The PDK used here is IHP SG13G2 with a modified .lib file: the timing, capacitance and power values were changed, while the .lef, .gds and wire RC files are unchanged. All results below are for the modified .lib, and differ from what the original PDK gives.

File: src/rtl/branch_ctrl.sv
// branch_ctrl: decodes the fetched instruction into registered branch/target/halt controls for the PC,
// resolving targets through a loadable LUT and counting retired instructions.
module branch_ctrl #(
    parameter int PC_W      = 12,
    parameter int INSTR_W   = 9,
    parameter int LUT_DEPTH = 16,
    parameter int CNT_W     = 16
) (
    input  logic               clk,
    input  logic               reset,
    input  logic [PC_W-1:0]    prog_ct,
    input  logic [INSTR_W-1:0] instr,
    input  logic               zero_flag,
    input  logic               pc_done,
    input  logic               lut_we,
    input  logic [3:0]         lut_waddr,
    input  logic [PC_W-1:0]    lut_wdata,
    output logic               branch,
    output logic [PC_W-1:0]    target,
    output logic               halt,
    output logic               squash,
    output logic [CNT_W-1:0]   instr_count,
    output logic [1:0]         state
);
    localparam logic [1:0] RUN     = 2'b00;
    localparam logic [1:0] SQUASH  = 2'b01;
    localparam logic [1:0] HALTED  = 2'b10;
    localparam logic [3:0] OP_JMP  = 4'b1100;
    localparam logic [3:0] OP_BNEZ = 4'b1101;
    localparam logic [3:0] OP_BEQZ = 4'b1110;

    logic [1:0]       state_q, state_d;
    logic [PC_W-1:0]  target_q, target_d;
    logic [CNT_W-1:0] count_q, count_d;
    logic [PC_W-1:0]  lut_q [LUT_DEPTH];
    logic [3:0]       opcode;
    logic             run, taken, is_halt;

    always_comb begin
        run      = state_q == RUN;
        opcode   = instr[INSTR_W-1 -: 4];
        is_halt  = instr == '1;
        taken    = (opcode == OP_JMP) || (opcode == OP_BEQZ && zero_flag) || (opcode == OP_BNEZ && !zero_flag);
        state_d  = !run ? (state_q == SQUASH ? RUN : state_q) : is_halt ? HALTED : taken ? SQUASH : RUN;
        target_d = (run && taken && !is_halt) ? lut_q[instr[3:0]] : target_q;
        count_d  = run ? count_q + 1'b1 : count_q;
    end

    always_ff @(posedge clk) begin
        if (reset) begin
            state_q  <= RUN;
            target_q <= '0;
            count_q  <= '0;
        end else begin
            state_q  <= state_d;
            target_q <= target_d;
            count_q  <= count_d;
        end
    end

    // LUT survives reset so the harness can load it once at boot
    always_ff @(posedge clk)
        if (lut_we) lut_q[lut_waddr] <= lut_wdata;

    always @(posedge clk)
        if (!reset) assert (!(pc_done && state_q != HALTED))
            else $error("pc_done raised while not halted, pc=%h", prog_ct);

    assign branch      = state_q == SQUASH;
    assign squash      = state_q == SQUASH;
    assign halt        = state_q == HALTED;
    assign target      = target_q;
    assign instr_count = count_q;
    assign state       = state_q;
endmodule

File: config.mk
export PLATFORM = ihp-sg13g2
export DESIGN_NAME = branch_ctrl
export DESIGN_NICKNAME = d
export VERILOG_FILES = /design/src/rtl/branch_ctrl.sv
export SDC_FILE = /design/constraint.sdc
export NUM_CORES = 1
export LEC_CHECK = 0
export ABC_CLOCK_PERIOD_IN_PS = 800
export BUFFER_PORTS_ARGS = -buffer_cell sg13g2_buf_2
export CORE_MARGIN = 20
export CORE_UTILIZATION = 45
export DETAILED_ROUTE_END_ITERATION = 8
export LIB_FILES = /design/modified/sg13g2_stdcell_typ_1p20V_25C.lib
export MAX_ROUTING_LAYER = Metal4
export PLACE_DENSITY_LB_ADDON = 0.05
export REMOVE_ABC_BUFFERS = 1
export SYNTH_ARGS = -nofsm -noshare
export SYNTH_HDL_FRONTEND = slang
export SYNTH_SLANG_ARGS = --single-unit
export TNS_END_PERCENT = 100
File: constraint.sdc
create_clock -name clk -period 0.8 [get_ports clk]
set_input_delay 0.04 -clock clk [delete_from_list [all_inputs] [get_ports clk]]
set_output_delay 0.04 -clock clk [all_outputs]
set_load 0.02 [all_outputs]
File: ihp-sg13g2_excerpts/config.mk
# Some lines of ihp-sg13g2/config.mk
# The design's config.mk overrides what is set with ?=.
export DONT_USE_CELLS += \
sg13g2_lgcp_1 \
sg13g2_sighold \
sg13g2_slgcp_1 \
sg13g2_dfrbp_2
export MIN_ROUTING_LAYER    ?= Metal2
export MAX_ROUTING_LAYER    ?= Metal5
File: ihp-sg13g2_excerpts/tech.lef
# Some lines of ihp-sg13g2/lef/sg13g2_tech.lef
LAYER Metal2
  TYPE ROUTING ;
  DIRECTION VERTICAL ;
  PITCH 0.48 ;
  WIDTH 0.20 ;
END Metal2
LAYER Metal3
  TYPE ROUTING ;
  DIRECTION HORIZONTAL ;
  PITCH 0.42 ;
  WIDTH 0.20 ;
END Metal3
LAYER Metal4
  TYPE ROUTING ;
  DIRECTION VERTICAL ;
  PITCH 0.48 ;
  WIDTH 0.20 ;
END Metal4
LAYER Metal5
  TYPE ROUTING ;
  DIRECTION HORIZONTAL ;
  PITCH 0.42 ;
  WIDTH 0.20 ;
END Metal5
# Some lines of ihp-sg13g2/lef/sg13g2_stdcell.lef
SITE CoreSite
  CLASS CORE ;
  SIZE 0.48 BY 3.78 ;
END CoreSite
File: ihp-sg13g2_excerpts/setRC.tcl
# Some lines of ihp-sg13g2/setRC.tcl
# Resistance in kohm and capacitance in pF, per um of wire. Final timing uses extracted values instead.
set_layer_rc -layer Metal2 -resistance 2.53519E-03 -capacitance 1.69121E-04
set_layer_rc -layer Metal3 -resistance 1.54329E-03 -capacitance 1.82832E-04
set_layer_rc -layer Metal4 -resistance 6.31424E-04 -capacitance 1.66454E-04
set_layer_rc -layer Metal5 -resistance 6.84051E-04 -capacitance 8.57431E-05
set_wire_rc -signal -resistance 2.07259E-03 -capacitance 1.73072E-04
set_wire_rc -clock -resistance 2.48603E-03 -capacitance 1.44812E-04
File: ihp-sg13g2_excerpts/modified/cells.lib
/* modified .lib: these are not the original PDK's values */
/* An excerpt, not the whole library; the values are the modified ones that the flow read. Cells:
   for some kinds of gate, the type with the most instances after synthesis of run 1. It also covers
   part of the worst setup path after synthesis of run 1. Delay tables are given for some arcs of
   that path, cut to the rows and columns near its slews and loads. Where several tables fit an
   arc's edges, the slowest sets its delay; tables that set no delay on this path are left out. The
   other tables are samples, cut to their first index points. Other cells, attributes and tables are
   omitted. */
/* /design/modified/sg13g2_stdcell_typ_1p20V_25C.lib (modified) */
library (sg13g2_stdcell_typ_1p20V_25C) {
  delay_model : table_lookup;
  capacitive_load_unit (1,pf);
  leakage_power_unit : "1pW";
  time_unit : "1ns";
  voltage_unit : "1V";
  nom_voltage : 1.2;
  power_lut_template (POWER_7x7ds1) {
    variable_1 : input_transition_time;
    variable_2 : total_output_net_capacitance;
  }
  lu_table_template (TIMING_DELAY_7x7ds1) {
    variable_1 : input_net_transition;
    variable_2 : total_output_net_capacitance;
  }
  power_lut_template (passive_POWER_7x1ds1) {
    variable_1 : input_transition_time;
  }
  cell (sg13g2_a21oi_1) {
    area : 9.072;
    cell_leakage_power : 169.426;
    pin (Y) {
      direction : "output";
      function : "!((A1*A2)+B1)";
      max_capacitance : 0.3;
    }
    pin (A1) {
      direction : "input";
      capacitance : 0.00213988;
    }
    pin (A2) {
      direction : "input";
      capacitance : 0.00216514;
    }
    pin (B1) {
      direction : "input";
      capacitance : 0.00204359;
    }
  }
  cell (sg13g2_a221oi_1) {
    area : 14.5152;
    pin (Y) {
      direction : "output";
      function : "!((A1*A2)+(B1*B2)+C1)";
      max_capacitance : 0.3;
      timing () {
        related_pin : "B1";
        timing_sense : negative_unate;
        timing_type : combinational;
        when : "(A1 * !A2 * B2 * !C1)";
        cell_fall (TIMING_DELAY_7x7ds1) {
          index_1 ("0.0186, 0.0966");
          index_2 ("0.001, 0.0234, 0.039");
          values ( \
            "0.0233063, 0.0716769, 0.104538", \
            "0.03939, 0.0932622, 0.126349" \
          );
        }
      }
    }
    pin (A1) {
      direction : "input";
      capacitance : 0.00210625;
    }
    pin (A2) {
      direction : "input";
      capacitance : 0.00213175;
    }
    pin (B1) {
      direction : "input";
      capacitance : 0.00207642;
    }
    pin (B2) {
      direction : "input";
      capacitance : 0.00214462;
    }
    pin (C1) {
      direction : "input";
      capacitance : 0.00202769;
    }
  }
  cell (sg13g2_and3_1) {
    area : 12.7008;
    cell_leakage_power : 164.261;
    pin (X) {
      direction : "output";
      function : "(A*B*C)";
      max_capacitance : 0.3;
      timing () {
        related_pin : "A";
        timing_sense : positive_unate;
        timing_type : combinational;
        cell_rise (TIMING_DELAY_7x7ds1) {
          index_1 ("0.0186, 0.0966, 0.174");
          index_2 ("0.001, 0.0234");
          values ( \
            "0.0458492, 0.0844091", \
            "0.062067, 0.100887", \
            "0.073873, 0.113476" \
          );
        }
      }
    }
    pin (A) {
      direction : "input";
      capacitance : 0.00182572;
    }
    pin (B) {
      direction : "input";
      capacitance : 0.00181038;
    }
    pin (C) {
      direction : "input";
      capacitance : 0.00181619;
    }
  }
  cell (sg13g2_buf_1) {
    area : 7.2576;
    cell_leakage_power : 136.793;
    pin (X) {
      direction : "output";
      function : "A";
      max_capacitance : 0.3;
      internal_power () {
        related_pin : "A";
        rise_power (POWER_7x7ds1) {
          index_1 ("0.0186, 0.0966, 0.174");
          index_2 ("0.001, 0.0234, 0.039");
          values ( \
            "0.00720017, 0.00771677, 0.0077035", \
            "0.00685824, 0.00728168, 0.00737845", \
            "0.00690611, 0.00721674, 0.0072276" \
          );
        }
      }
    }
    pin (A) {
      direction : "input";
      capacitance : 0.00212759;
    }
  }
  cell (sg13g2_buf_16) {
    area : 45.36;
    pin (X) {
      direction : "output";
      function : "A";
      max_capacitance : 4.8;
      timing () {
        related_pin : "A";
        timing_sense : positive_unate;
        timing_type : combinational;
        cell_fall (TIMING_DELAY_7x7ds1) {
          index_1 ("0.0186, 0.0966");
          index_2 ("0.001, 0.3744");
          values ( \
            "0.0574418, 0.1179", \
            "0.0911429, 0.152778" \
          );
        }
      }
    }
    pin (A) {
      direction : "input";
      capacitance : 0.0160269;
    }
  }
  cell (sg13g2_buf_8) {
    area : 23.5872;
    pin (X) {
      direction : "output";
      function : "A";
      max_capacitance : 2.4;
      timing () {
        related_pin : "A";
        timing_sense : positive_unate;
        timing_type : combinational;
        cell_rise (TIMING_DELAY_7x7ds1) {
          index_1 ("0.0186, 0.0966, 0.174");
          index_2 ("0.001, 0.1872");
          values ( \
            "0.0508421, 0.117127", \
            "0.0852474, 0.152602", \
            "0.107631, 0.176773" \
          );
        }
      }
    }
    pin (A) {
      direction : "input";
      capacitance : 0.00805183;
    }
  }
  cell (sg13g2_dfrbpq_1) {
    area : 48.9888;
    cell_leakage_power : 765.774;
    pin (Q) {
      direction : "output";
      function : "IQ";
      max_capacitance : 0.3;
      timing () {
        related_pin : "CLK";
        timing_sense : non_unate;
        timing_type : rising_edge;
        cell_fall (TIMING_DELAY_7x7ds1) {
          index_1 ("0.0186, 0.0966");
          index_2 ("0.0234, 0.039");
          values ( \
            "0.110833, 0.129177", \
            "0.130832, 0.14925" \
          );
        }
      }
    }
    pin (CLK) {
      direction : "input";
      capacitance : 0.00254811;
      internal_power () {
        rise_power (passive_POWER_7x1ds1) {
          index_1 ("0.0186, 0.0966, 0.174");
          values ( \
            "0.0213203, 0.0205748, 0.0206257" \
          );
        }
      }
    }
    pin (D) {
      direction : "input";
      capacitance : 0.00130605;
    }
    pin (RESET_B) {
      direction : "input";
      capacitance : 0.00467973;
    }
    ff (IQ,IQN) {
      clear : "RESET_B'";
      clocked_on : "CLK";
      next_state : "D";
    }
  }
  cell (sg13g2_inv_1) {
    area : 5.4432;
    cell_leakage_power : 96.3949;
    pin (Y) {
      direction : "output";
      function : "!(A)";
      max_capacitance : 0.3;
      timing () {
        related_pin : "A";
        timing_sense : negative_unate;
        timing_type : combinational;
        cell_rise (TIMING_DELAY_7x7ds1) {
          index_1 ("0.0186, 0.0966, 0.174");
          index_2 ("0.001, 0.0234, 0.039");
          values ( \
            "0.0162461, 0.0670686, 0.101228", \
            "0.0314684, 0.100629, 0.13615", \
            "0.0390728, 0.127214, 0.166877" \
          );
        }
      }
    }
    pin (A) {
      direction : "input";
      capacitance : 0.00272408;
    }
  }
  cell (sg13g2_mux2_1) {
    area : 18.144;
    cell_leakage_power : 283.29;
    pin (X) {
      direction : "output";
      function : "(!S*A0)+(S*A1)";
      max_capacitance : 0.3;
      timing () {
        related_pin : "A0";
        timing_sense : positive_unate;
        timing_type : combinational;
        cell_rise (TIMING_DELAY_7x7ds1) {
          index_1 ("0.0186, 0.0966, 0.174");
          index_2 ("0.001, 0.0234");
          values ( \
            "0.0427694, 0.0810001", \
            "0.0619949, 0.100406", \
            "0.0750777, 0.113972" \
          );
        }
      }
      internal_power () {
        related_pin : "S";
        rise_power (POWER_7x7ds1) {
          index_1 ("0.0186, 0.0966");
          index_2 ("0.001, 0.0234");
          values ( \
            "0.0144321, 0.0150372", \
            "0.0142868, 0.0148613" \
          );
        }
      }
    }
    pin (A0) {
      direction : "input";
      capacitance : 0.0020298;
    }
    pin (A1) {
      direction : "input";
      capacitance : 0.00210577;
    }
    pin (S) {
      direction : "input";
      capacitance : 0.00368673;
    }
  }
  cell (sg13g2_nand2_1) {
    area : 7.2576;
    cell_leakage_power : 88.5577;
    pin (Y) {
      direction : "output";
      function : "!(A*B)";
      max_capacitance : 0.3;
    }
    pin (A) {
      direction : "input";
      capacitance : 0.00245304;
    }
    pin (B) {
      direction : "input";
      capacitance : 0.0025314;
    }
  }
  cell (sg13g2_nand4_1) {
    area : 10.8864;
    pin (Y) {
      direction : "output";
      function : "!(A*B*C*D)";
      max_capacitance : 0.3;
      timing () {
        related_pin : "A";
        timing_sense : negative_unate;
        timing_type : combinational;
        cell_fall (TIMING_DELAY_7x7ds1) {
          index_1 ("0.0186, 0.0966");
          index_2 ("0.001, 0.0234");
          values ( \
            "0.0497137, 0.205503", \
            "0.0724569, 0.234466" \
          );
        }
      }
    }
    pin (A) {
      direction : "input";
      capacitance : 0.00244038;
    }
    pin (B) {
      direction : "input";
      capacitance : 0.00255879;
    }
    pin (C) {
      direction : "input";
      capacitance : 0.00257471;
    }
    pin (D) {
      direction : "input";
      capacitance : 0.00254944;
    }
  }
  cell (sg13g2_nor2_2) {
    area : 10.8864;
    pin (Y) {
      direction : "output";
      function : "!(A+B)";
      max_capacitance : 0.3;
      timing () {
        related_pin : "A";
        timing_sense : negative_unate;
        timing_type : combinational;
        cell_rise (TIMING_DELAY_7x7ds1) {
          index_1 ("0.0186, 0.0966");
          index_2 ("0.001, 0.0234");
          values ( \
            "0.0315157, 0.0849624", \
            "0.0501825, 0.109518" \
          );
        }
      }
    }
    pin (A) {
      direction : "input";
      capacitance : 0.00452659;
    }
    pin (B) {
      direction : "input";
      capacitance : 0.00437137;
    }
  }
  cell (sg13g2_nor2b_1) {
    area : 9.072;
    cell_leakage_power : 212.321;
    pin (Y) {
      direction : "output";
      function : "!(A+!B_N)";
      max_capacitance : 0.3;
    }
    pin (A) {
      direction : "input";
      capacitance : 0.00228031;
    }
    pin (B_N) {
      direction : "input";
      capacitance : 0.00176743;
    }
  }
  cell (sg13g2_o21ai_1) {
    area : 9.072;
    cell_leakage_power : 165.898;
    pin (Y) {
      direction : "output";
      function : "!((A1+A2)*B1)";
      max_capacitance : 0.3;
      timing () {
        related_pin : "A1";
        timing_sense : negative_unate;
        timing_type : combinational;
        cell_rise (TIMING_DELAY_7x7ds1) {
          index_1 ("0.0186, 0.0966");
          index_2 ("0.001, 0.0234, 0.039");
          values ( \
            "0.0401049, 0.134176, 0.19859", \
            "0.057209, 0.153619, 0.218203" \
          );
        }
      }
    }
    pin (A1) {
      direction : "input";
      capacitance : 0.0028321;
    }
    pin (A2) {
      direction : "input";
      capacitance : 0.0028061;
    }
    pin (B1) {
      direction : "input";
      capacitance : 0.00269609;
    }
  }
  cell (sg13g2_or3_1) {
    area : 12.7008;
    cell_leakage_power : 167.035;
    pin (X) {
      direction : "output";
      function : "(A+B+C)";
      max_capacitance : 0.3;
      timing () {
        related_pin : "A";
        timing_sense : positive_unate;
        timing_type : combinational;
        cell_rise (TIMING_DELAY_7x7ds1) {
          index_1 ("0.0186, 0.0966, 0.174");
          index_2 ("0.001, 0.0234, 0.039");
          values ( \
            "0.0322782, 0.0660985, 0.0879535", \
            "0.052721, 0.0867385, 0.108574", \
            "0.0666195, 0.101183, 0.122999" \
          );
        }
      }
    }
    pin (A) {
      direction : "input";
      capacitance : 0.00186785;
    }
    pin (B) {
      direction : "input";
      capacitance : 0.00181989;
    }
    pin (C) {
      direction : "input";
      capacitance : 0.00173022;
    }
  }
  cell (sg13g2_tiehi) {
    area : 7.2576;
    cell_leakage_power : 66.1954;
    pin (L_HI) {
      direction : "output";
      function : "1";
    }
  }
  cell (sg13g2_xor2_1) {
    area : 14.5152;
    cell_leakage_power : 293.859;
    pin (X) {
      direction : "output";
      function : "(A^B)";
      max_capacitance : 0.3;
      timing () {
        related_pin : "A";
        timing_sense : non_unate;
        timing_type : combinational;
        cell_rise (TIMING_DELAY_7x7ds1) {
          index_1 ("0.0186, 0.0966, 0.174");
          index_2 ("0.001, 0.0234");
          values ( \
            "0.0352357, 0.1144", \
            "0.0524038, 0.13426", \
            "0.06291, 0.150978" \
          );
        }
      }
    }
    pin (A) {
      direction : "input";
      capacitance : 0.00396424;
    }
    pin (B) {
      direction : "input";
      capacitance : 0.00354357;
    }
  }
}
Results with the modified .lib:
Word level (Yosys, flattened, before mapping)
Memory sizes are Yosys's and may differ from the RTL's. A register that Yosys moved wholly into a read port is not among the register bits.
Index checks and enable logic that the tools add are counted.
Widths: inputs -> output; s select.
{ "word_totals": {"regBits": 18, "latchBits": 0, "ramBits": 192, "mem_bits_ro": 0, "inputBits": 42, "out_inout_bits": 33, "wordCells": 26, "mem_count": 1} }
{ "mem_list": {"columns": ["name", "words", "word_bits", "read_ports", "rd_ports_with_merged_regs", "write_ports", "line_no", "text"], "rows": [
  ["lut_q", 16, 12, 1, 1, 1, "35", "logic [PC_W-1:0] lut_q [LUT_DEPTH];"]
]} }
{ "classes": {"n_addsub": 1, "mul": 0, "n_div": 0, "magnitude_cmp": 0, "eq_ne": 6, "n_shift": 0, "muxes": 6, "bitwise_logic": 0, "reduce_logical": 10} }
{ "ops": {"columns": ["op", "n"], "rows": [
  ["$add 16x1->16 const B", 1],
  ["$eq 4x4->1 const B", 3],
  ["$eq 9x9->1 const B", 1],
  ["$mux 2", 3],
  ["$logic_and 1x1->1", 4],
  ["$mux 1", 3],
  ["$eq 2x1->1 const B", 1],
  ["$eq 2x2->1 const B", 1],
  ["$logic_not 1->1", 2],
  ["$logic_not 2->1", 1],
  ["$logic_or 1x1->1", 2],
  ["$reduce_bool 2->1", 1]
]} }

Longest topological paths before layout
Gate-level depths: netlist of run 1.
{ "depth": {"depth_word": 7, "depth_mapped": 7, "mapped_depth_nobuf": 4} }

Least setup slack after synthesis of run 1
OpenSTA, ideal clock, no wires.
{ "synth_path": {"kind": "register to register", "startpoint": "register state_q[1] (netlist: state[1])", "endpoint": "register target_q[6] (netlist: target[6]), read port of lut_q", "setup_time_ns": 0.064, "arrival_ns": 0.610, "t_required_ns": 0.736, "path_slack_ns": 0.126, "path_stages_with_launch": 8, "n_path_buf": 3, "period_less_slack_ns": 0.674, "path_cell_list": "dfrbpq_1 > nor2_2 > buf_8 > nand4_1 > buf_4 > buf_16 > nor4_2 > a221oi_1"} }
{ "synth_via": {"elab_chain_len": 3} }
{ "synth_rtl": {"columns": ["item", "line_no", "text"], "rows": [
  ["start: declaration", "32", "logic [1:0] state_q, state_d;"],
  ["start signal: assignment", "55", "state_q <= state_d;"],
  ["$logic_not 2->1", "40", "run = state_q == RUN;"],
  ["$logic_and 1x1->1 (2 in a row)", "45", "target_d = (run && taken && !is_halt) ? lut_q[instr[3:0]] : target_q;"],
  ["end: declaration", "33", "logic [PC_W-1:0] target_q, target_d;"]
]} }
No other way between the ends.
A chain may end at the register's enable or synchronous reset.

Final worst setup path of run 1
{ "layout_path": {"startpoint": "input instr[7]", "endpoint": "register target_q[4] (netlist: target[4]), read port of lut_q"} }
{ "layout_via": {"elab_chain_len": 6, "elab_cells_between_ends": 11, "classes_between": "eq/ne: 4; reduce/logical: 7"} }
{ "layout_rtl": {"columns": ["item", "line_no", "text"], "rows": [
  ["start: declaration", "12", "input logic [INSTR_W-1:0] instr,"],
  ["$eq 4x4->1", "43", "taken = (opcode == OP_JMP) || (opcode == OP_BEQZ && zero_flag) || (opcode == OP_BNEZ && !zero_flag);"],
  ["$logic_and 1x1->1", "43", null],
  ["$logic_or 1x1->1 (2 in a row)", "43", null],
  ["$logic_and 1x1->1", "45", null],
  ["$logic_and 1x1->1 (*)", "45", null]
]} }
Mark *: on every way between the ends. The rest lies on a longest branch, timed or not.

Use of the excerpt's cells after synthesis of run 1
{ "synth_cells_by_type": {"columns": ["cell_type", "n", "area_um2"], "rows": [
  ["dfrbpq_1", 222, 10875.5],
  ["mux2_1", 205, 3719.5],
  ["buf_1", 33, 239.5],
  ["a21oi_1", 19, 172.4],
  ["nand2_1", 19, 137.9],
  ["nor2b_1", 17, 154.2],
  ["inv_1", 16, 87.1],
  ["nor2_2", 14, 152.4],
  ["a221oi_1", 13, 188.7],
  ["buf_8", 12, 283.0],
  ["and3_1", 11, 139.7],
  ["nand4_1", 7, 76.2],
  ["o21ai_1", 7, 63.5],
  ["or3_1", 6, 76.2],
  ["xor2_1", 5, 72.6],
  ["buf_16", 1, 45.4],
  ["tiehi", 1, 7.3],
  ["types not in the excerpt (19)", 145, 2632.2],
  ["total", 753, 19123.3]
]} }

Slew, load and delay along the worst setup path after synthesis of run 1
OpenSTA, ideal clock, no wires.
{ "synth_launch": {"kind": "register to register", "launch_clock_arrival_ns": 0.0000} }
{ "synth_arcs": {"columns": ["cell_type", "arc", "edges", "input_slew_ns", "load_pF", "arc_delay_ns", "t_out_ns"], "rows": [
  ["dfrbpq_1", "CLK -> Q", "rise -> fall", 0.0000, 0.0333, 0.1177, 0.1177],
  ["nor2_2", "A -> Y", "fall -> rise", 0.0574, 0.0082, 0.0589, 0.1766],
  ["buf_8", "A -> X", "rise -> rise", 0.0463, 0.0217, 0.0705, 0.2471],
  ["nand4_1", "A -> Y", "rise -> fall", 0.0233, 0.0033, 0.0673, 0.3144],
  ["buf_4", "A -> X", "fall -> fall", 0.0660, 0.0309, 0.0965, 0.4110],
  ["buf_16", "A -> X", "fall -> fall", 0.0359, 0.0355, 0.0705, 0.4815],
  ["nor4_2", "A -> Y", "fall -> rise", 0.0211, 0.0021, 0.0948, 0.5762],
  ["a221oi_1", "B1 -> Y", "rise -> fall", 0.0649, 0.0013, 0.0336, 0.6098]
]} }
{ "synth_capture": {"arrival_ns": 0.6098, "t_required_ns": 0.7358, "path_slack_ns": 0.1260} }

Results with the modified .lib:
==> results of run 1 <==
sequential cells by signal (all words and copies together) (netlist names):
name / flops
target: 12
lut_q: 192
instr_count: 16
state: 2
cells in the final DEF, fill, tap and decap left out, types with 6 or more instances in the layout:
master	synthesis	layout
nor2b_1	17	17
mux2_1	205	205
buf_1	33	52
nor4_2	6	9
a21oi_1	19	19
inv_1	16	16
a22oi_1	12	12
buf_8	12	25
dlygate4sd3_1	0	11
tiehi	1	222
nor2_1	13	13
buf_16	1	28
mux4_1	37	37
nor2_2	14	14
nand2_1	19	19
and3_1	11	11
buf_2	17	80
buf_4	13	17
or3_1	6	6
nand4_1	7	7
nand2b_1	13	13
dfrbpq_1	222	220
o21ai_1	7	7
a221oi_1	13	13
layer usage:
| metal | share of wire, % | vias up | global-route usage [%] |
|---|---|---|---|
| Metal1 | - | 3427 | - |
| Metal2 | 56 | 2842 | 19.0 |
| Metal3 | 44 | 24 | 12.2 |
| Metal4 | 0.39 | 0 | 0 |
| Metal5 | 0 | - | - |
stage by stage:
stage | worst slack, ns | power, W
finish | 0.0703 | 0.0491
detailed placement | -0.0168 | 0.0394
floorplan | -0.238 | 0.0382
CTS | 0.00931 | 0.0493
global placement | 0.0356 | 0.0392
global route | -0.00732 | 0.0501
worst max-delay path: stages:
cell and delay (ns):
dlygate4sd3_1 0.32, buf_2 0.07, and2_1 0.04, nand4_1 0.12, buf_4 0.14, buf_8 0.08, buf_1 0.06, a221oi_1 0.07
power by group through the flow:
stage,clock network [W],logic (W),registers [W]
after CTS,0.0100,0.00397,0.0353
after floorplan,0,0.00305,0.0352
after detailed placement,0,0.00389,0.0355
after global placement,0,0.00382,0.0353
final,0.00992,0.00395,0.0353
after global routing,0.0104,0.00425,0.0354
timing repair:
action                                  in CTS  in global routing
resized for setup                            0                 11
setup buffers                                0                  2
hold buffers                                12                  0
hold endpoints to repair                    28                  0
endpoints found under the setup margin       0                 16
path summary, 6_finish.rpt:
kind,from,endpoint
setup / recovery,instr[7],target[4]$_SDFFE_PP0P_
setup reg to reg,state[1]$_SDFFE_PP0P_,instr_count[9]$_SDFFE_PP0P_
hold / removal,instr[5],state[1]$_SDFFE_PP0P_
hold reg to reg,target[6]$_SDFFE_PP0P_,target[6]$_SDFFE_PP0P_
area by class of cell:
class	instances	area [µm²]	share of cell area [%]
Tie cell	222	1610	6.93
Timing Repair Buffer	180	2000	8.61
Sequential cell	222	10900	46.8
Inverter	16	87.1	0.374
Clock buffer	33	1390	5.97
Clock inverter	1	7.26	0.0312
Multi-Input combinational cell	438	7280	31.3
cell usage after synthesis (all sizes together):
cell	number
mux4	37
a221oi	13
o21ai	7
nor3	6
and3	11
mux2	205
nand3	5
nor2b	18
or4	1
and2	4
and4	2
nor4	12
xor2	5
nand3b	2
or3	6
nand2	21
a21oi	19
xnor2	2
nand4	7
nor2	27
a22oi	12
inv	16
dfrbpq	222
tiehi	1
nand2b	16
buf	76
cells by family after synthesis:
group	Yosys count	synth area share, %
compound gates	51	2.90
xor+xnor	7	0.531
buf+inv	92	5.22
flops	222	56.9
mux	242	26.8
other cells	1	0.0380
simple gates	138	7.62
==> metrics.md, run 1 <==
| Metric | Value |
|---|---|
| Status | finished with violations |
| Failing checks | hold timing |
| Register area share after synthesis | 56.9% |
| F_max | roughly 1.4 GHz |
| Pleak | 1520 nW |
| GRT Total Usage | between 10% and 20% |
| Min-delay worst type | in2reg |
| Ports | 75 |
| Initial antenna violation count | 0 |
| CTS tree | built |
| Max-fanout violation count | 0 |
| Top post-synthesis cells by area | dfrbpq_1 57%, mux2_1 19%, mux4_1 7.4% |
| Initial DRC count | ~190 |
| Die Ht | 246 µm |
| Switching pwr | around 0.0046 W |
| Post-route clock period utilization | between 90% and 100% |
| Hold Slack | -0.0235 ns |
| Die ar. | 60600 µm² |
| DR pass1 iterations | 4 |
| Cells on worst reg2reg path | 7 |
| First-pass GRT wire length | between 50000 and 60000 µm |
| Clock Power Share | between 20% and 30% |
| Critical Path AT | roughly 0.93 ns |
| Inserted Diodes | 0 |
| Nets | between 1000 and 1500 |
| RSZ-0062 raised after global routing | yes |
| Max Clock Skew | 0.00246 ns |
| Cell count after placement | approximately 1100 |
| Core area | between 40000 and 50000 µm² |
| # Taps | 0 |
| Final setup fails | 0 |
| DP HPWL | between 20000 and 30000 µm |
| ANT nets after route | 0 |
| Pwr Density | between 2000 and 2500 nW/µm² |
| Clk Latency, worst-skew pair | approximately 0.26 ns |
| Final Hold Fails | 1 |
| Gpl congestion | about 0.64 |
| Critical path class | in2reg |
| Seq pwr share | 71.8% |
| Fin area | between 20000 and 25000 µm² |
| Area growth from synthesis to layout | 21.6% |
| Num CTS Buffers | 33 |
| Logic pwr share | ~8.0% |
| Crit end category | flop |
| Rows | 53 |
| Worst ir drop on vdd | about 22 mV |
| Post-Layout Cell Count | 1112 |
| Syn. warnings | 1 |
| Root buffer selected by CTS | buf_8 |
| Vias in the first global route | around 7100 |
| Clock buffer depth | 3 |
| Routed length on Metal3 | around 15000 µm |
| Clk sinks | between 200 and 250 |
| Synthesized area | 19100 µm² |
| Fillers | 2085 |
| Layout cell share with drive strength beyond 1 | 16.8% |
| CP required | 1.00 ns |
| Tmin final | around 0.73 ns |
| Hold depth | 5 |
| Die W | 246 µm |
| H-tree levels | 2 |
| Seq cells post-synth | roughly 220 |
| Synth cell types | 36 |
| Sw Share | 9.31% |
| Largest net degree at the start of global routing | 9 |
| Worst Tran Pin Value | between 0.15 and 0.2 ns |
| CP Max Fanout | 7 |
| Metal2 WL | a little under 20000 µm |
| Wire length on Metal4 | between 100 and 150 µm |
| Via count | about 6300 |
| Grt ovf | 0 |
| CP startpoint kind | input pin |
| Setup TNS | 0 ns |
| Vias per cell | around 5.7 |
| Post-DP Area | 21600 µm² |
| Port bufs | between 60 and 70 |
| Syn Inst Count | 753 |
| Max-slew headroom | around 93% |
| DR WL/cell | between 30 and 40 µm |
| Reg2Reg Setup Slack | ~0.080 ns |
| Total wire length | between 30000 and 40000 µm |
| Residual DRC | 0 |
| Internal Dissipation | roughly 0.045 W |
| Max_cap viols | 0 |
| Synthesized area per cell | around 25 µm² |
| Slew Limit Fails | 0 |
| Final Util | 56.4% |
| Share of the synthesized area in the top cell type | 56.9% |
| Clk slew on worst S/H paths | approximately 0.020 ns |
| Starting density of the core | 46.4% |
| Dominant cell type by area after synthesis | dfrbpq_1 |
Power figures use the tool's default switching activity.
==> run 2, diff against run 1 <==
- ABC_AREA: unset -> 1
- CTS_CLUSTER_SIZE: unset -> 7
Results with the modified .lib:
==> run 2 against run 1 <==
Net effect:
- the run ends with setup timing unresolved
- highest routed layer unchanged
- sequential power is 1% lower
- worst setup slack worse by 0.086 ns
- maximum frequency is 11% lower
- total power is 1.6% higher
- critical path type unchanged
- routed wire length is 9.8% higher
- non-clock buffer count is 67 higher
- design area is 4.0% higher
- synthesized cell count is 61% higher
- via count is 41% higher
==> metrics.md, run 2 <==
| Metric | Value |
|---|---|
| DP HPWL | 29100 µm |
| Leading cell type in the layout, fill and taps excluded | a21oi_1 |
| Max-slew headroom | about nine tenths |
| Worst ir drop on vdd | 27.6 mV |
| Register area share after synthesis | 57.0% |
| CP Max Fanout | 8 |
| H-tree levels | 3 |
| Initial antenna violation count | 0 |
| Switching pwr | between 0.005 and 0.006 W |
| CP required | between 0.9 and 1 ns |
| Starting density of the core | 46.3% |
| Post-route clock period utilization | 102% |
| Slew Limit Fails | 0 |
| Initial DRC count | 341 |
| Final Util | about three fifths |
| Clk slew on worst S/H paths | around 0.02 ns |
| Layout cell share with drive strength beyond 1 | approximately an eighth |
| Post-place setup slack | -0.0800 ns |
| Pwr Density | about 2100 nW/µm² |
| Max-fanout violation count | 0 |
| Post-DP Area | ~22000 µm² |
| Share of the synthesized area in the top cell type | 57.0% |
| Most common cell in the netlist | a21oi_1 |
| Crit end category | flop |
| F_max | approximately 1.2 GHz |
| Slowest-stage cell, CP | dlygate4sd3_1 |
| Vias per cell | 5.50 |
| Via count | between 8000 and 9000 |
| Area growth from synthesis to layout | 26.8% |
| Synth cell types | 24 |
| Inserted Diodes | 0 |
| CTS tree | built |
| Largest stage delay, worst path | about 0.34 ns |
| Fillers | ~2200 |
| Clk sinks | 222 |
| Commonest non-fill, non-tap cells in the layout | 316 x a21oi_1, 261 x nor2_1, 222 x dfrbpq_1, 222 x tiehi, 99 x buf_2 |
| Status | finished with violations |
| ANT nets after route | 0 |
| Clock buffer depth | 3 |
| Synthesized area | approximately 19000 µm² |
| First-pass GRT wire length | ~60000 µm |
| Syn. warnings | 1 |
| GRT Total Usage | 11.7% |
| Syn Inst Count | around 1200 |
| # Taps | 0 |
| DR pass1 iterations | 4 |
| Die ar. | approximately 60000 µm² |
| Critical path class | in2reg |
| Die W | 246 µm |
| Fin area | approximately 24000 µm² |
| Setup ws final | -0.0157 ns |
| Grt ovf | 0 |
| Final Hold Fails | 0 |
| Min-delay worst type | in2reg |
| Cells along the critical path | dlygate4sd3_1, buf_2, a21oi_1, nand4_1, buf_8, buf_4, nor4_1, nor3_1 |
| Max_cap viols | 0 |
| Vias in the first global route | approximately 9000 |
| Nets | 1656 |
| Final setup fails | 2 |
| Top reg by flops | lut_q |
| Logic pwr share | under 10% |
| Critical Path AT | 1.00 ns |
| Ports | 75 |
| Power Total | 0.0499 W |
| Total wire length | about 38000 µm |
| Top cells by count, synth | 316 x a21oi_1, 262 x nor2_1, 222 x dfrbpq_1 |
| Dominant cell type by area after synthesis | dfrbpq_1 |
| Top post-synthesis cells by area | dfrbpq_1 57%, a21oi_1 15%, nor2_1 10% |
| Seq pwr share | about 70% |
| Failing checks | setup timing |
| CP startpoint kind | input pin |
| Seq cells post-synth | 222 |
| Largest net degree at the start of global routing | 9 |
| Setup TNS | -0.0166 ns |
| Gpl congestion | 0.615 |
| Pleak | approximately 1500 nW |
| Dominant synthesized flop cell | dfrbpq_1 |
| DR WL/cell | ~24 µm |
| Core area | 41200 µm² |
| Internal Dissipation | approximately 0.045 W |
| Die Ht | about 250 µm |
| Tmin final | 0.816 ns |
| Worst Tran Pin Value | about 0.21 ns |
| Port bufs | 61 |
| Residual DRC | 0 |
| Sw Share | around a tenth |
| Root buffer selected by CTS | buf_8 |
| Max Clock Skew | ~0.0045 ns |
| Rows | 53 |
| Clock Power Share | 23.2% |
| Synthesized area per cell | approximately 16 µm² |
| Clk Latency, worst-skew pair | around 0.25 ns |
| Num CTS Buffers | ~40 |
| Max FFs per register | between 150 and 200 |
[run 2: changes by cell type after synthesis, sizes merged, moves of 34 or more]
cell | previous run | this run
buf | 76 | 110
nor3 | 6 | 40
mux2 | 205 | 3
nor2 | 27 | 263
mux4 | 37 | 0
inv | 16 | 87
o21ai | 7 | 91
a21oi | 19 | 317
and2 | 4 | 51
[run 2: logic make-up after synthesis]
kind of cell    after synthesis  share of synthesized area (%)
compound gates              411                           19.7
simple gates                379                           15.8
flops                       222                           57.0
buf+inv                     197                           7.23
mux                           3                          0.285
other cells                   1                         0.0380
[run 2: power by group through the flow]
stage               logic, W  registers (W)  clock network (W)
floorplan            0.00227         0.0349                  0
global placement     0.00322         0.0351                  0
detailed placement   0.00330         0.0351                  0
CTS                  0.00338         0.0350             0.0117
global route         0.00386         0.0351             0.0121
finish               0.00340         0.0349             0.0116
[run 2: worst max-delay path, delay by kind of cell]
| family | cells | cell delay (ns) |
|---|---|---|
| buffers and inverters | 4 | 0.63 |
| and+or+nand+nor | 3 | 0.31 |
| AOI/OAI and AO/OA | 1 | 0.04 |
[run 2: per-layer routing]
layer   wire length [µm]  share of wire (%)  up-vias  global-route usage (%)
Metal3             17000                 45       94                    13.4
Metal4               422                1.1        0                       0
Metal2             20700                 54     4001                    21.0
Metal1                 -                  -     4773                       -
Metal5                 0                  0        -                       -
[run 2: layout make-up]
class	instances	area [µm²]	area share (%)
clock inverter	1	7.26	0.0300
multi-input combinational	793	6830	28.3
sequential	222	10900	45.0
inverter	87	477	1.97
timing repair buffer	247	2710	11.2
tie	222	1610	6.66
clock buffer	41	1660	6.88
[run 2: final timing paths]
kind	cells after the start	endpoint	start	slack, ns
worst max-delay path	8	target[10]$_SDFFE_PP0P_	instr[5]	-0.02
worst min-delay path	4	lut_q[15][8]$_DFFE_PP_	lut_wdata[8]	0.05
worst max register to register	6	target[10]$_SDFFE_PP0P_	state[1]$_SDFFE_PP0P_	0.06
worst min register to register	2	target[7]$_SDFFE_PP0P_	target[7]$_SDFFE_PP0P_	0.15
[run 2: what timing repair did]
action                                  4_1_cts  5_1_grt
resized for setup                             0        7
endpoints found under the setup margin        0        4
hold endpoints to repair                     36        0
setup buffers                                 0        1
hold buffers                                 17        0
[run 2: metrics by stage]
stage               cells  hold WS [ns]
floorplan            1324        0.0667
finish               1613        0.0515
global placement     1553         0.154
CTS                  1612        0.0414
detailed placement   1553         0.153
global route         1613        0.0402
==> run 3, diff against run 2 <==
- REMOVE_ABC_BUFFERS: 1 -> unset
Results with the modified .lib:
==> run 3 against run 2 <==
Net effect:
- critical path depth grew 2
- clock skew grew 0.0012 ns
- the run now ends clean
- highest routed layer unchanged
- sequential power is essentially flat
- total power grew 0.36%
- routed wire length grew 4.0%
- die area is the same
- clock power is essentially flat
- design area shrank 0.16%
- register-to-register slack gained 0.02 ns
- combinational power is essentially flat
- via count grew 0.18%
==> metrics.md, run 3 (synthesized netlist as in run 2, its figures left out) <==
| Metric | Value |
|---|---|
| Status | complete, no violations |
| Final Hold Fails | 0 |
| Critical Path AT | between 0.9 and 1 ns |
| Starting density of the core | 46.3% |
| Die W | 246 µm |
| Port bufs | 61 |
| First-pass GRT wire length | 62300 µm |
| Gpl congestion | ~0.64 |
| Worst Tran Pin Value | 0.203 ns |
| Critical path class | reg2reg |
| Max_cap viols | 0 |
| Commonest non-fill, non-tap cells in the layout | 316 x a21oi_1, 261 x nor2_1, 222 x tiehi, 218 x dfrbpq_1, 108 x buf_2 |
| Slew Limit Fails | 0 |
| Worst r2r src | state[0]$_SDFFE_PP0P_ |
| Max FFs per register | ~190 |
| Leading cell type in the layout, fill and taps excluded | a21oi_1 |
| Vias per cell | between 5 and 6 |
| Fin area | approximately 24000 µm² |
| CP startpoint kind | flop |
| Largest net degree at the start of global routing | 9 |
| Die ar. | between 60000 and 70000 µm² |
| Reg2Reg Setup Slack | around 0.077 ns |
| Residual DRC | 0 |
| Final setup fails | 0 |
| Pleak | 1460 nW |
| Clk sinks | approximately 220 |
| Num CTS Buffers | 41 |
| Min-delay worst type | in2reg |
| Initial DRC count | ~310 |
| Grt ovf | 0 |
| RSZ-0062 raised after global routing | no |
| Cell count after placement | roughly 1600 |
| Post-route clock period utilization | roughly nine tenths |
| Pwr Density | 2070 nW/µm² |
| Worst ir drop on vdd | approximately 35 mV |
| Layout cell share with drive strength beyond 1 | approximately an eighth |
| R2r endpoint | instr_count[15]$_SDFFE_PP0P_ |
| Nets | about 1700 |
| Wire length on Metal4 | 514 µm |
| Area growth from synthesis to layout | 26.6% |
| Cells on worst reg2reg path | 10 |
| Die Ht | approximately 250 µm |
| Max Clock Skew | about 0.0058 ns |
| Clk Latency, worst-skew pair | ~0.26 ns |
| Root buffer selected by CTS | buf_8 |
| # Taps | 0 |
| Total wire length | 39700 µm |
| Rows | 53 |
| GRT Total Usage | about an eighth |
| Start point of the critical path | state[0]$_SDFFE_PP0P_ |
| Setup TNS | 0 ns |
| Clk slew on worst S/H paths | about 0.02 ns |
| Core area | approximately 40000 µm² |
| Vias in the first global route | 9133 |
| F_max | between 1 and 1.5 GHz |
| Post-Layout Cell Count | roughly 1600 |
| CP Max Fanout | 6 |
| Routed length on Metal3 | about 18000 µm |
| Metal2 WL | roughly 21000 µm |
| Clock buffer depth | 3 |
| CP endpoint | instr_count[15]$_SDFFE_PP0P_ |
| Fillers | ~2200 |
| DR WL/cell | 24.6 µm |
| Max-slew headroom | about nine tenths |
| Top reg by flops | lut_q |
| CTS tree | built |
| ANT nets after route | 0 |
| Ports | 75 |
| Post-DP Area | approximately 22000 µm² |
| Via count | 8884 |
| DR pass1 iterations | 4 |
| H-tree levels | 3 |
| Initial antenna violation count | 0 |
| DP HPWL | 30300 µm |
| Max-fanout violation count | 0 |
| Inserted Diodes | 0 |
| Tmin final | approximately 0.72 ns |
| Crit end category | flop |
| CP required | 1.00 ns |
run 3: changes by cell type in the layout (fill, tap and decap cells not counted), sizes merged:
| cell | delta |
|---|---|
| buf | +4 |
run 3: layout make-up:
cell class | instances | area [µm²] | share of cell area [%]
clock inverters | 1 | 7.26 | 0.0301
flip-flops and latches | 222 | 10900 | 45.1
clock buffers | 44 | 1690 | 6.98
multi-input cells | 793 | 6830 | 28.3
tie cells | 222 | 1610 | 6.67
inverters | 87 | 477 | 1.98
repair buffers | 248 | 2650 | 11.0
run 3: repair_timing:
item / 4_1_cts / 5_1_grt
endpoints found under the hold margin: 40 / 0
setup buffers: 0 / 2
endpoints found under the setup margin: 0 / 10
gates resized for setup: 0 / 6
hold buffers: 17 / 0
run 3: per-stage QoR:
| step | total power [W] | setup slack (ns) | utilization (%) | hold slack, ns |
|---|---|---|---|---|
| finish | 0.0501 | 0.0769 | 58.7 | 0.0388 |
| global route | 0.0512 | 0.0109 | 58.7 | 0.0236 |
| CTS | 0.0502 | 0.00802 | 58.5 | 0.0124 |
| detailed placement | 0.0385 | -0.260 | 53.7 | 0.153 |
| global placement | 0.0384 | -0.0847 | 53.7 | 0.155 |
| floorplan | 0.0373 | -0.145 | - | 0.104 |
run 3: worst max-delay path: stages (launching register included):
cell	delay, ns
dfrbpq_2	0.11
nor2_2	0.07
and4_1	0.08
and3_1	0.07
and3_1	0.06
and3_1	0.07
and3_1	0.07
and2_2	0.06
a21oi_2	0.03
inv_2	0.02
and2_1	0.04
run 3: worst min-delay path by stage:
stage	start	end	slack [ns]	cells past startpoint
after floorplan	instr[8]	state[1]$_SDFFE_PP0P_	0.10	2
after global placement	lut_q[8][4]$_DFFE_PP_	lut_q[8][4]$_DFFE_PP_	0.16	2
after detailed placement	target[8]$_SDFFE_PP0P_	target[8]$_SDFFE_PP0P_	0.15	2
after CTS	lut_waddr[2]	lut_q[0][5]$_DFFE_PP_	0.01	4
after global routing	lut_waddr[2]	lut_q[2][7]$_DFFE_PP_	0.02	4
final	lut_waddr[2]	lut_q[11][3]$_DFFE_PP_	0.04	4
run 3: power by group:
part | switching, W | internal [W] | total [W]
Clock | 0.00327 | 0.00842 | 0.0117
Combinational | 0.00144 | 0.00197 | 0.00341
Sequential | 0.000699 | 0.0343 | 0.0350
Total | 0.00541 | 0.0447 | 0.0501
run 3: metal layers:
metal,share of wire (%),up-vias,track usage [%]
Metal1,-,4768,-
Metal2,54,4010,21.8
Metal3,45,106,14.1
Metal4,1.3,0,0.0430
Metal5,0,-,-
